### config.mk
export PLATFORM = asap7
export DESIGN_NAME = pwm_dac
export DESIGN_NICKNAME = d
export VERILOG_FILES = /design/src/rtl/pwm_dac_pkg.sv /design/src/rtl/pwm_tick_gen.sv /design/src/rtl/pwm_dac.sv
export SDC_FILE = /design/constraint.sdc
export NUM_CORES = 1
export LEC_CHECK = 0
export BUFFER_PORTS_ARGS = -buffer_cell BUFx2_ASAP7_75t_R
export CORE_ASPECT_RATIO = 1.4
export CORE_MARGIN = 0.5
export CORE_UTILIZATION = 45
export CORNER = TC
export CTS_CLUSTER_DIAMETER = 5
export DETAILED_ROUTE_END_ITERATION = 16
export GPL_TIMING_DRIVEN = 0
export PLACE_DENSITY = 0.66
export SYNTH_ARGS = -nofsm -noshare
export SYNTH_HDL_FRONTEND = slang
export SYNTH_SLANG_ARGS = --single-unit
### constraint.sdc
# times in ps, capacitances in fF
create_clock -name clk -period 580 [get_ports clk]
set_input_delay 87 -clock clk [delete_from_list [all_inputs] [get_ports clk]]
set_output_delay 87 -clock clk [all_outputs]
set_load 3 [all_outputs]
### src/rtl/pwm_dac_pkg.sv
// Shared constants for the PWM DAC stage and anything that needs its period length.
// The period is 2^WIDTH-1 counts, so a full-scale duty value keeps the output high.
package pwm_dac_pkg;

    localparam int DEFAULT_WIDTH = 8;

    function automatic int PWM_PERIOD(input int width);
        return (1 << width) - 1;
    endfunction

endpackage

### src/rtl/pwm_tick_gen.sv
// Prescaler that emits a one-cycle tick every PRESCALE enabled clk cycles.
// The phase source upstream can reuse it to stay in step with the PWM counter.
module pwm_tick_gen
    import pwm_dac_pkg::*;
#(
    parameter int PRESCALE = 1
) (
    input  logic clk,
    input  logic rst_n,
    input  logic en,
    output logic tick
);

    localparam int CW = (PRESCALE > 1) ? $clog2(PRESCALE) : 1;
    localparam logic [CW-1:0] LAST = CW'(PRESCALE - 1);

    logic [CW-1:0] presc_cnt;

    always_ff @(posedge clk) begin
        if (!rst_n) begin
            presc_cnt <= '0;
        end else if (!en) begin
            presc_cnt <= '0;
        end else if (presc_cnt == LAST) begin
            presc_cnt <= '0;
        end else begin
            presc_cnt <= presc_cnt + 1'b1;
        end
    end

    // Gated by en so a PRESCALE of 1 does not tick while stopped.
    assign tick = en & (presc_cnt == LAST);

endmodule

### src/rtl/pwm_dac.sv
// Sample-to-PWM converter with a one-deep holding buffer; the duty value only
// changes on a period boundary (or immediately while the PWM is stopped).
module pwm_dac
    import pwm_dac_pkg::*;
#(
    parameter int WIDTH    = DEFAULT_WIDTH,
    parameter int PRESCALE = 1
) (
    input  logic             clk,
    input  logic             rst_n,
    input  logic             en,
    input  logic [WIDTH-1:0] sample,
    input  logic             sample_valid,
    output logic             sample_ready,
    output logic             pwm_out,
    output logic             period_start,
    output logic             underrun,
    input  logic             clr_underrun
);

    localparam int PERIOD = PWM_PERIOD(WIDTH);
    localparam logic [WIDTH-1:0] CNT_LAST = WIDTH'(PERIOD - 1);

    logic             tick;
    logic             boundary;
    logic             transfer;
    logic             load_duty;
    logic [WIDTH-1:0] pwm_cnt;
    logic [WIDTH-1:0] duty;
    logic [WIDTH-1:0] hold;
    logic             hold_full;

    pwm_tick_gen #(
        .PRESCALE (PRESCALE)
    ) u_tick_gen (
        .clk   (clk),
        .rst_n (rst_n),
        .en    (en),
        .tick  (tick)
    );

    // valid/ready: a sample moves into hold on any clk edge where sample_valid
    // and sample_ready are both high; ready is simply "hold is empty".
    assign sample_ready = rst_n & ~hold_full;
    assign transfer     = sample_valid & sample_ready;
    assign boundary     = tick & (pwm_cnt == CNT_LAST);
    assign load_duty    = hold_full & (boundary | ~en);

    always_ff @(posedge clk) begin
        if (!rst_n) begin
            pwm_cnt <= '0;
        end else if (!en) begin
            pwm_cnt <= '0;
        end else if (tick) begin
            pwm_cnt <= boundary ? '0 : pwm_cnt + 1'b1;
        end
    end

    // load_duty needs a full buffer and transfer an empty one, so they never collide;
    // a sample arriving on a boundary with hold empty therefore waits a full period.
    always_ff @(posedge clk) begin
        if (!rst_n) begin
            hold      <= '0;
            hold_full <= 1'b0;
            duty      <= '0;
        end else if (load_duty) begin
            duty      <= hold;
            hold_full <= 1'b0;
        end else if (transfer) begin
            hold      <= sample;
            hold_full <= 1'b1;
        end
    end

    always_ff @(posedge clk) begin
        if (!rst_n) begin
            pwm_out      <= 1'b0;
            period_start <= 1'b0;
            underrun     <= 1'b0;
        end else begin
            pwm_out      <= en & (pwm_cnt < duty);
            period_start <= boundary;
            if (boundary && !hold_full) begin
                underrun <= 1'b1;
            end else if (clr_underrun) begin
                underrun <= 1'b0;
            end
        end
    end

endmodule

Word-level counts from Yosys, hierarchy flattened
Cells that the tools add are included.
{"block": "word_totals", "ff_bits": 29, "inputBits": 13, "output_inout_bits": 4, "elab_cells": 34}
{"block": "op_classes", "add_sub_neg": 2, "order_cmp": 1, "n_eq_ne": 1, "n_mux": 3, "bitwise": 12, "n_reduce_logical": 7}
{"cell": "$add A8 B1 Y8 const B", "count": 1}
{"cell": "$eq A8 B8 Y1 const B", "count": 1}
{"cell": "$lt A8 B8 Y1", "count": 1}
{"cell": "$mux W8", "count": 1}
{"cell": "$and A1 B1 Y1", "count": 6}
{"cell": "$not A1 Y1", "count": 5}
{"cell": "$reduce_and A2 Y1", "count": 2}
{"cell": "$reduce_and A3 Y1", "count": 1}
{"cell": "$mux W1", "count": 2}
{"cell": "$reduce_bool A2 Y1", "count": 1}
{"cell": "$reduce_or A2 Y1", "count": 1}
{"cell": "$add A1 B1 Y1 const B", "count": 1}
{"cell": "$logic_and A1 B1 Y1", "count": 1}
{"cell": "$logic_not A1 Y1", "count": 1}
{"cell": "$or A1 B1 Y1", "count": 1}

Longest topological paths before layout
Gate-level depths: netlist (run 1).
{"block": "depth", "word_depth": 7, "mapped_depth": 6, "ltp_nobuf": 5}

By module
A second synthesis (run 1) with hierarchy kept.
{"block": "unflattened", "hier_cells": 149, "hier_area_um2": 19.071}
{"mod": "pwm_dac", "n_inst": 1, "cells_each": 146, "area_each_um2": 18.590, "seq_area_each_um2": 8.165}
{"mod": "pwm_tick_gen", "n_inst": 1, "cells_each": 3, "area_each_um2": 0.481, "seq_area_each_um2": 0.292}

Worst setup path before layout (run 1)
OpenSTA, ideal clock, no wires.
{"block": "synth_path", "kind": "register to register", "from": "register pwm_cnt[4]", "to": "register duty[5]", "setup_time_ps": 6.8, "t_arrival_ps": 282.2, "required_time_ps": 573.2, "path_slack_ps": 291.0, "path_stages_with_launch": 7, "n_path_buf": 1, "period_less_slack_ps": 289.0, "cell_sequence": "DFFHQNx1 > OR4x1 > OR5x1 > OAI22x1 > BUFx6f > NAND2x1 > OA211x2"}
{"block": "synth_between", "elab_chain_len": 4}
{"item": "from (decl)", "line": "pwm_dac.sv:28", "rtl": "logic [WIDTH-1:0] pwm_cnt;"}
{"item": "from (signal assigned)", "line": "pwm_dac.sv:55", "rtl": "pwm_cnt <= boundary ? '0 : pwm_cnt + 1'b1;"}
{"item": "$eq A8 B8 Y1", "line": "pwm_dac.sv:46", "rtl": "assign boundary = tick & (pwm_cnt == CNT_LAST);"}
{"item": "$and A1 B1 Y1", "line": "pwm_dac.sv:46"}
{"item": "$or A1 B1 Y1", "line": "pwm_dac.sv:47", "rtl": "assign load_duty = hold_full & (boundary | ~en);"}
{"item": "$and A1 B1 Y1", "line": "pwm_dac.sv:47"}
{"item": "to (signal assigned)", "line": "pwm_dac.sv:67", "rtl": "duty <= hold;"}
{"item": "to (decl)", "line": "pwm_dac.sv:29", "rtl": "logic [WIDTH-1:0] duty;"}
Every way passes these cells.
A chain may end at the register's enable or synchronous reset.

Worst setup path after layout (run 1)
{"block": "layout_path", "from": "register pwm_cnt[4]", "to": "register duty[6]"}
The elaborated chain is that of the path after synthesis.

==> results.txt, run 1 <==
status: finished, final reports clean
register area share after synthesis: 46.55%
largest net degree at the start of global routing: 11
Cell Int Power: 83.47 µW
final hold vios: 0
Peak supply drop: 2.188 mV
Max stage delay on crit path: 72 ps
Starting DRT DRC Count: 35
critical path type: reg2reg
share of layout cells above drive strength 1: 33.74%
Worst slew margin: 73.84%
Post-Syn Instances: 140
Pre-antenna DRT Iters: 2
top cells by count, synth: DFFHQNx1, INVx1, NAND2x1
synth unique cells: 25
NetSw: 27.03 µW
asr flop ratio synth: 0%
Worst Path Max Fanout: 10
R2R cell count: 6
Final period util: 54.19%
Initial Utilization: 47.09%
latest clock arrival within the worst-skew pair: 49 ps
Sw Ratio: 24.46%
I/O pin cnt: 17
port buffer count: 16
final core utilization: 55.63%
Worst Hold Class: in2reg
worst r2r dst: duty[6]
Worst R2R Setup Slack: 266 ps
Slew Limit Fails: 0
Max Freq: 3181 MHz
post-CTS setup buffers: 0
core area: 38.58 µm²
final worst slack: 265.7 ps
Via density: 5.512
worst-case clock buffer depth: 2
CTS tree: done
Worst Path Required: 625 ps
placed cell area: 20.91 µm²
die height: 8.517 µm
# resized after CTS: 0
crit path cell chain: OR4x1, OR5x1, OAI22x1, BUFx6f, NAND2x1, OA211x2
maxcap violations: 0
Root Buffer: BUFx2
Logic pwr share: 12.6%
post-synth top area cell: DFFHQNx1
YS warnings: 1
RSZ-0062 raised after global routing: no
drt wl/cell: 1.184 µm
Post-Syn Nets: 153
drt drc: 0
min Tclk post-route: 314.3 ps
Pleak: 18.40 nW
Crit. End Element: register
count leader, synth: DFFHQNx1
r2r startpoint: pwm_cnt[4]
slew of the pin with the lowest slew margin: 83.71 ps
Routed WL: 257 µm
pre-CTS worst setup slack: 273.4 ps
Synth-to-Final Area Change: 18.14%
Final setup viols: 0
post-synth top area share: 46.55%
total track usage: 6.496%
first-pass GRT wire length: 438 µm
CTS Hold Bufs: 0
Detail Route Antenna Nets: 0
Post-DP HPWL: 206.4 µm
worst clock skew: 4.616 ps
Syn Area/Cell: 0.1298 µm²
Final Wtd Congestion: 0.4932
Yosys reg bits: 29
Reg clk slew, reported paths: 28 ps
critical path launch point: pwm_cnt[4]
ys flop type: DFFHQNx1
Critical Path Start Type: register
Site Rows: 27
setup total negative slack: 0 ps
critical path endpoint: duty[6]
Worst Hold Margin: 56.36 ps
CTS H-tree depth: 2
clock network fraction of design power: 29.2%
grt total ovfl: 0
NumNets Final: 176
Critical-path top delay cell: DFFHQNx1
die footprint: 54.24 µm²
synth top area cells: DFFHQNx1, NAND2x1, AND3x1
CTS buffer count: 5
sequential power share: 58.2%
final instance area: 21.46 µm²
Synth Cell Area: 18.17 µm²
DR vias: 1196
crit path DAT: 359 ps
Antenna Cells: 0
PD cells: 5149 mW/mm²
clk sinks: 29
Die X: 6.369 µm
vias in the first global route: 1146
-- routing by layer --
metal  track usage [%]  up-vias  wire [µm]
M1                   -      508          -
M4               2.837       15         12
M2               11.20      637         93
M6                   0        0          0
M3               14.41       36        138
M7                   0        -          0
M5               2.994        0         12
-- registers in the layout, indices dropped and copies added (netlist names) --
register / count
hold_full: 1
period_start: 1
underrun: 1
pwm_cnt: 8
pwm_out: 1
u_tick_gen.presc_cnt: 1
duty: 8
hold: 8
-- power groups by stage --
stage          clock network, mW  logic, mW  registers, mW
2_1_floorplan                  0     0.0110         0.0667
3_3_place_gp                   0     0.0137         0.0668
3_5_place_dp                   0     0.0139         0.0669
4_1_cts                   0.0328     0.0140         0.0644
5_1_grt                   0.0345     0.0146         0.0645
6_report                  0.0323     0.0139         0.0643
-- cell usage in the layout, fill, tap and decap left out --
master and count:
OR5x1 1, AND3x1 15, TIELOx1 1, AO21x1 9, DFFHQNx1 29, BUFx2 25
MAJx2 2, INVx1 24, OR3x1 2, AND4x1 1, AO221x1 1, BUFx4f 1
XOR2x2 1, OA22x2 1, OR4x1 3, OAI22x1 2, AO32x1 1, OR2x2 3
NAND2x1 17, AND2x2 6, OAI21x1 1, BUFx6f 1, XNOR2x2 3, NOR2x1 1
OA21x2 2, OA211x2 10
-- metrics by stage --
step | cells | power (mW)
final | 217 | 0.1105
after global routing | 217 | 0.1136
after CTS | 217 | 0.1111
after detailed placement | 210 | 0.08078
after global placement | 210 | 0.08056
after floorplan | 140 | 0.07767
-- cells by family after synthesis --
family                     after synthesis  synth area share [%]
xor gates and xnor gates                 4                 3.531
and+or+nand+nor                         49                 24.08
DFF                                     29                 46.55
buffers and inverters                   28                 7.785
adders and majority gates                2                 1.445
other                                    1                0.2408
AOI/OAI and AO/OA                       27                 16.37
-- final cells by class --
cell class | instances | area (µm²)
Sequential cell | 29 | 8.456
Buffer | 4 | 0.3645
Clock buffer | 7 | 0.5540
Multi-Input combinational cell | 82 | 8.252
Inverter | 24 | 1.050
Tap cell | 54 | 1.575
Timing Repair Buffer | 16 | 1.166
Fill cell | 205 | 17.12
Tie cell | 1 | 0.04374
-- worst min-delay path by stage --
| stage | from | to | slack, ps | cells after the start |
|---|---|---|---|---|
| 3_3_place_gp | underrun | underrun | 67 | 2 |
| 4_1_cts | sample[5] | hold[5] | 55 | 2 |
| 2_1_floorplan | pwm_cnt[2] | pwm_cnt[2] | 71 | 2 |
| 6_report | sample[5] | hold[5] | 56 | 2 |
| 3_5_place_dp | underrun | underrun | 68 | 2 |
| 5_1_grt | sample[5] | hold[5] | 52 | 2 |
-- worst max-delay path, delay by kind of cell, from the launching register on --
kind	cells	cell delay, ps
AOI/OAI and AO/OA	2	82
buffers and inverters	1	35
DFF	1	72
and+or+nand+nor	3	117
Note: power is estimated with default switching activity, not from simulation.
==> inputs of run 2 (changes only) <==
--- a/config.mk
+++ b/config.mk
@@ -13,7 +13,7 @@
 export CTS_CLUSTER_DIAMETER = 5
 export DETAILED_ROUTE_END_ITERATION = 16
 export GPL_TIMING_DRIVEN = 0
-export PLACE_DENSITY = 0.66
+export PLACE_DENSITY = 0.68
 export SYNTH_ARGS = -nofsm -noshare
 export SYNTH_HDL_FRONTEND = slang
 export SYNTH_SLANG_ARGS = --single-unit
==> constraint.sdc (replaced) <==
# times in ps, capacitances in fF
create_clock -name clk -period 270 [get_ports clk]
set_input_delay 40.5 -clock clk [delete_from_list [all_inputs] [get_ports clk]]
set_output_delay 40.5 -clock clk [all_outputs]
set_load 3 [all_outputs]
==> results.txt, run 2 (same netlist as run 1, synthesis figures left out) <==
pre-CTS worst setup slack: -35.79 ps (-309.2 ps)
final core utilization: 57.14% (+1.5 points)
Site Rows: 27 (unchanged)
CTS buffer count: 5 (unchanged)
Routed WL: 274 µm (+6.6%)
total track usage: 7.074% (+0.58 points)
Worst Path Required: 313 ps (-311 ps)
Worst Path Max Fanout: 10 (unchanged)
crit path DAT: 304 ps (-55 ps)
die footprint: 54.24 µm² (unchanged)
Starting DRT DRC Count: 26 (-26%)
final hold vios: 0 (unchanged)
drt wl/cell: 1.229 µm (+3.7%)
Slew Limit Fails: 0 (unchanged)
Peak supply drop: 3.626 mV (+66%)
slew of the pin with the lowest slew margin: 62.78 ps (-20.92 ps)
Worst R2R Setup Slack: 9 ps (-257 ps)
Pleak: 19.76 nW (+7.4%)
final worst slack: 9.099 ps (-256.6 ps)
crit path cell chain: OR4x1, OR5x1, OAI22x1, BUFx6f, NAND2x1, OA211x2
r2r startpoint: pwm_cnt[2]
grt total ovfl: 0 (unchanged)
worst-case clock buffer depth: 2 (unchanged)
first-pass GRT wire length: 476 µm (+8.7%)
DR vias: 1191 (-0.42%)
port buffer count: 16 (unchanged)
NumNets Final: 182 (+3.4%)
CTS H-tree depth: 2 (unchanged)
most common cell after layout, fill and taps aside: DFFHQNx1
commonest cells after routing, fill and taps aside: DFFHQNx1, BUFx2, INVx1
RSZ-0062 raised after global routing: no
biggest regs: duty: 8 flops, hold: 8 flops, pwm_cnt: 8 flops
Post-DP HPWL: 209.2 µm (+1.4%)
Worst Hold Class: in2reg
PD cells: 10840 mW/mm² (+110%)
Detail Route Antenna Nets: 0 (unchanged)
latest clock arrival within the worst-skew pair: 49 ps (about the same)
CTS tree: done
clk sinks: 29 (unchanged)
hold depth: 2 (unchanged)
Via density: 5.341 (-3.1%)
maxcap violations: 0 (unchanged)
Final period util: 96.63% (+42 points)
Reg clk slew, reported paths: 27 ps (about the same)
vias in the first global route: 1193 (+4.1%)
Final Wtd Congestion: 0.4948 (+0.32%)
hold worst-path end: hold[5]
Initial Utilization: 47.09% (unchanged)
Antenna Cells: 0 (unchanged)
Max stage delay on crit path: 58 ps (-14 ps)
drt drc: 0 (unchanged)
worst clock skew: 4.057 ps (-0.5599 ps)
Worst slew margin: 80.38% (+6.5 points)
Worst Hold Margin: 9.078 ps (-47.28 ps)
min Tclk post-route: 260.9 ps (-53.43 ps)
Root Buffer: BUFx2
min-delay src: sample[5]
Crit. End Element: register
R2R cell count: 6 (unchanged)
die height: 8.517 µm (unchanged)
status: finished, final reports clean
critical path type: reg2reg
Pre-antenna DRT Iters: 2 (unchanged)
Final setup viols: 0 (unchanged)
core area: 38.58 µm² (unchanged)
share of layout cells above drive strength 1: 36.09% (+2.4 points)
Buf/Inv on CP: 1 (unchanged)
CP top delay family: simple AND/OR/NAND/NOR gates
Critical Path Start Type: register
I/O pin cnt: 17 (unchanged)
total chip power: 238.9 µW (+120%)
Critical-path top delay cell: DFFHQNx1
Synth-to-Final Area Change: 21.35%
Die X: 6.369 µm (unchanged)
worst r2r dst: duty[6]
largest net degree at the start of global routing: 11 (unchanged)
Max Freq: 3833 MHz (+20%)
run 2: cell count changes in the layout (fill, tap and decap cells not counted), sizes merged:
cell  change
BUF       +6
run 2: layout make-up:
class	count	area, µm²
buffer	4	0.3645
clock buffer	7	0.5540
fill	210	16.53
inverter	24	1.050
multi-input combinational	82	8.252
sequential	29	8.456
tap	54	1.575
tie	1	0.04374
timing repair buffer	22	1.750
run 2: how the worst max path moves through the flow:
stage                     startpoint  endpoint  cells after the start
final                     pwm_cnt[2]   duty[6]                      6
after global routing      pwm_cnt[5]   duty[6]                      6
after CTS                 pwm_cnt[0]   duty[6]                      6
after detailed placement  pwm_cnt[3]   duty[6]                      6
after global placement    pwm_cnt[3]   duty[6]                      6
after floorplan           pwm_cnt[4]   duty[5]                      6
run 2: per-layer routing:
metal / wire [µm] / track usage, % / up-vias / share of wire (%)
M7: 0 / 0 / - / 0
M6: 0 / 0 / 0 / 0
M5: 12 / 2.832 / 0 / 4.4
M4: 14 / 2.684 / 15 / 5.1
M3: 153 / 16.10 / 46 / 56
M2: 94 / 12.47 / 610 / 34
M1: - / - / 520 / -
run 2: metrics by stage:
stage                     instance area [µm²]  setup TNS (ps)  cells
after global routing                    22.05               0    223
after CTS                               21.96               0    222
after floorplan                         18.17          -120.7    140
final                                   22.05               0    223
after global placement                  20.91          -254.9    210
after detailed placement                20.91          -272.4    210
run 2: report_power, final:
group          total (mW)  switching [mW]  internal [mW]
combinational      0.0305          0.0142         0.0162
clock              0.0703          0.0411         0.0292
sequential          0.138         0.00377          0.134
total               0.239          0.0591          0.180
run 2: what timing repair did:
| action | CTS | global route |
|---|---|---|
| resized for setup | 0 | 0 |
| pin swaps | 1 | 0 |
| gates cloned | 0 | 0 |
| setup endpoints to repair | 11 | 3 |
| setup buffers | 5 | 1 |
| hold buffers | 0 | 0 |
==> inputs of run 3 (changes only) <==
--- a/config.mk
+++ b/config.mk
@@ -8,12 +8,11 @@
 export BUFFER_PORTS_ARGS = -buffer_cell BUFx2_ASAP7_75t_R
 export CORE_ASPECT_RATIO = 1.4
 export CORE_MARGIN = 0.5
-export CORE_UTILIZATION = 45
+export CORE_UTILIZATION = 25
 export CORNER = TC
 export CTS_CLUSTER_DIAMETER = 5
 export DETAILED_ROUTE_END_ITERATION = 16
 export GPL_TIMING_DRIVEN = 0
-export PLACE_DENSITY = 0.68
 export SYNTH_ARGS = -nofsm -noshare
 export SYNTH_HDL_FRONTEND = slang
 export SYNTH_SLANG_ARGS = --single-unit
==> results.txt, run 3 (same netlist as run 1, synthesis figures left out) <==
Buf/Inv on CP: 1 (unchanged)
M2 WL: 108 µm (+15%)
number of fill cells: 357 (+70%)
share of layout cells above drive strength 1: 37.87% (+1.8 points)
first-pass GRT wire length: 499 µm (+4.8%)
CP top delay family: simple AND/OR/NAND/NOR gates
min Tclk post-route: 269.5 ps (+8.596 ps)
Slew Limit Fails: 0 (unchanged)
largest net degree at the start of global routing: 11 (unchanged)
M3 Track Usage GR: 9.790% (-6.3 points)
DR vias: 1247 (+4.7%)
total track usage: 4.350% (-2.7 points)
Routed WL: 298 µm (+8.8%)
drt drc: 0 (unchanged)
Antenna Cells: 0 (unchanged)
GR Layer Usage M4: 1.468% (-1.2 points)
Worst slew margin: 79.29% (-1.1 points)
port buffer count: 16 (unchanged)
Peak supply drop: 1.718 mV (-53%)
vias in the first global route: 1188 (-0.42%)
Max stage delay on crit path: 59 ps (about the same)
Final Wtd Congestion: 0.4913 (-0.71%)
Starting DRT DRC Count: 38 (+46%)
Pre-antenna DRT Iters: 4 (+2)
commonest cells after routing, fill and taps aside: DFFHQNx1, INVx1, BUFx2
Sequential cell area: 8.471 µm² (+0.17%)
Reg clk slew, reported paths: 27 ps (about the same)
Critical-path top delay cell: DFFHQNx1
die height: 11.09 µm (+30%)
CTS Hold Bufs: 0 (unchanged)
maxcap violations: 0 (unchanged)
crit path cell chain: OR4x1, OR5x1, OAI22x1, BUFx6f, NAND2x2, OA211x2
CTS H-tree depth: 2 (unchanged)
Via density: 5.132 (-3.9%)
Worst Path Required: 314 ps (about the same)
latest clock arrival within the worst-skew pair: 48 ps (about the same)
final hold vios: 0 (unchanged)
Initial Utilization: 25.51% (-22 points)
RSZ-0062 raised after global routing: yes
Placed Instances: 230 (+9.5%)
slew of the pin with the lowest slew margin: 66.29 ps (+3.505 ps)
Max Freq: 3711 MHz (-3.2%)
clk sinks: 29 (unchanged)
Worst Hold Class: in2reg
Post-DP HPWL: 218.4 µm (+4.4%)
Cell Count, Final, Fillers Out: 243 (+9.0%)
M2 Use GR: 8.039% (-4.4 points)
Root Buffer: BUFx2
worst clock skew: 4.009 ps (-0.04745 ps)
Crit. End Element: register
core area: 71.21 µm² (+85%)
status: finished, final reports clean
grt total ovfl: 0 (unchanged)
CTS buffer count: 5 (unchanged)
Worst Path Max Fanout: 6 (-4)
CTS tree: done
NumNets Final: 182 (unchanged)
worst-case clock buffer depth: 2 (unchanged)
Final period util: 99.81% (+3.2 points)
pre-CTS worst setup slack: -37.91 ps (-2.119 ps)
PD cells: 10520 mW/mm² (-2.9%)
layer with the highest usage: M3
Pleak: 20.09 nW (+1.7%)
final worst slack: 0.5031 ps (-8.596 ps)
Worst Hold Margin: 9.044 ps (-0.03430 ps)
M3 wire length: 169 µm (+10%)
most common cell after layout, fill and taps aside: DFFHQNx1
die footprint: 90.95 µm² (+68%)
Detail Route Antenna Nets: 0 (unchanged)
multi-input combinational cell area: 8.369 µm² (+1.4%)
critical path type: reg2reg
Site Rows: 37 (+37%)
setup total negative slack: 0 ps (unchanged)
biggest regs: duty: 8 flops, hold: 8 flops, pwm_cnt: 8 flops
Synth-to-Final Area Change: 25.36%
I/O pin cnt: 17 (unchanged)
Die X: 8.204 µm (+29%)
drt wl/cell: 1.226 µm (-0.19%)
crit path DAT: 313 ps (+9 ps)
Critical Path Start Type: register
M4 WL post-DR: 11 µm (-21%)
Final setup viols: 0 (unchanged)
==> run 3: cell type report <==
class | instances | share of cell area [%]
Buffer | 3 | 1.280
Clock buffer | 7 | 2.433
Inverter | 24 | 4.609
Multi-Input combinational cell | 82 | 36.75
Sequential cell | 29 | 37.20
Tap cell | 74 | 9.475
Tie cell | 1 | 0.1921
Timing Repair Buffer | 23 | 8.067
==> run 3: worst register-to-register path, stage delays in order (launching register included) <==
cell and delay [ps]:
DFFHQNx1 59, OR4x1 43, OR5x1 56, OAI22x1 30, BUFx6f 29, NAND2x2 11, OA211x2 37
==> run 3: per-stage QoR <==
step	total power, mW	area (µm²)	util [%]
2_1_floorplan	0.1668	18.17	-
3_3_place_gp	0.1735	21.49	30.18
3_5_place_dp	0.1737	21.49	30.18
4_1_cts	0.2408	22.54	31.65
5_1_grt	0.2462	22.77	31.98
6_report	0.2397	22.77	31.98
==> run 3: per-layer routing <==
| metal | up-vias | share of wire (%) |
|---|---|---|
| M7 | - | 0 |
| M6 | 0 | 0 |
| M4 | 14 | 3.7 |
| M1 | 520 | - |
| M2 | 673 | 36 |
| M3 | 40 | 57 |
| M5 | 0 | 2.7 |
==> run 3: power breakdown <==
group	internal, mW	switching (mW)	total (mW)
logic	0.0162	0.0146	0.0308
clock network	0.0292	0.0412	0.0704
registers	0.134	0.00404	0.138
total	0.180	0.0598	0.240
==> run 3: final timing paths <==
| path | startpoint | endpoint | slack [ps] | depth (start not counted) |
|---|---|---|---|---|
| worst max-delay path | pwm_cnt[3] | duty[2] | 0.5 | 6 |
| worst min-delay path | sample[4] | hold[4] | 9 | 2 |
| worst max register to register | pwm_cnt[3] | duty[2] | 0.5 | 6 |
| worst min register to register | underrun | underrun | 67 | 2 |
==> run 3: repair_timing <==
item	CTS	global route
gates cloned	0	0
pin swaps	1	5
setup endpoints to repair	10	8
setup buffers	5	2
gates resized for setup	0	3
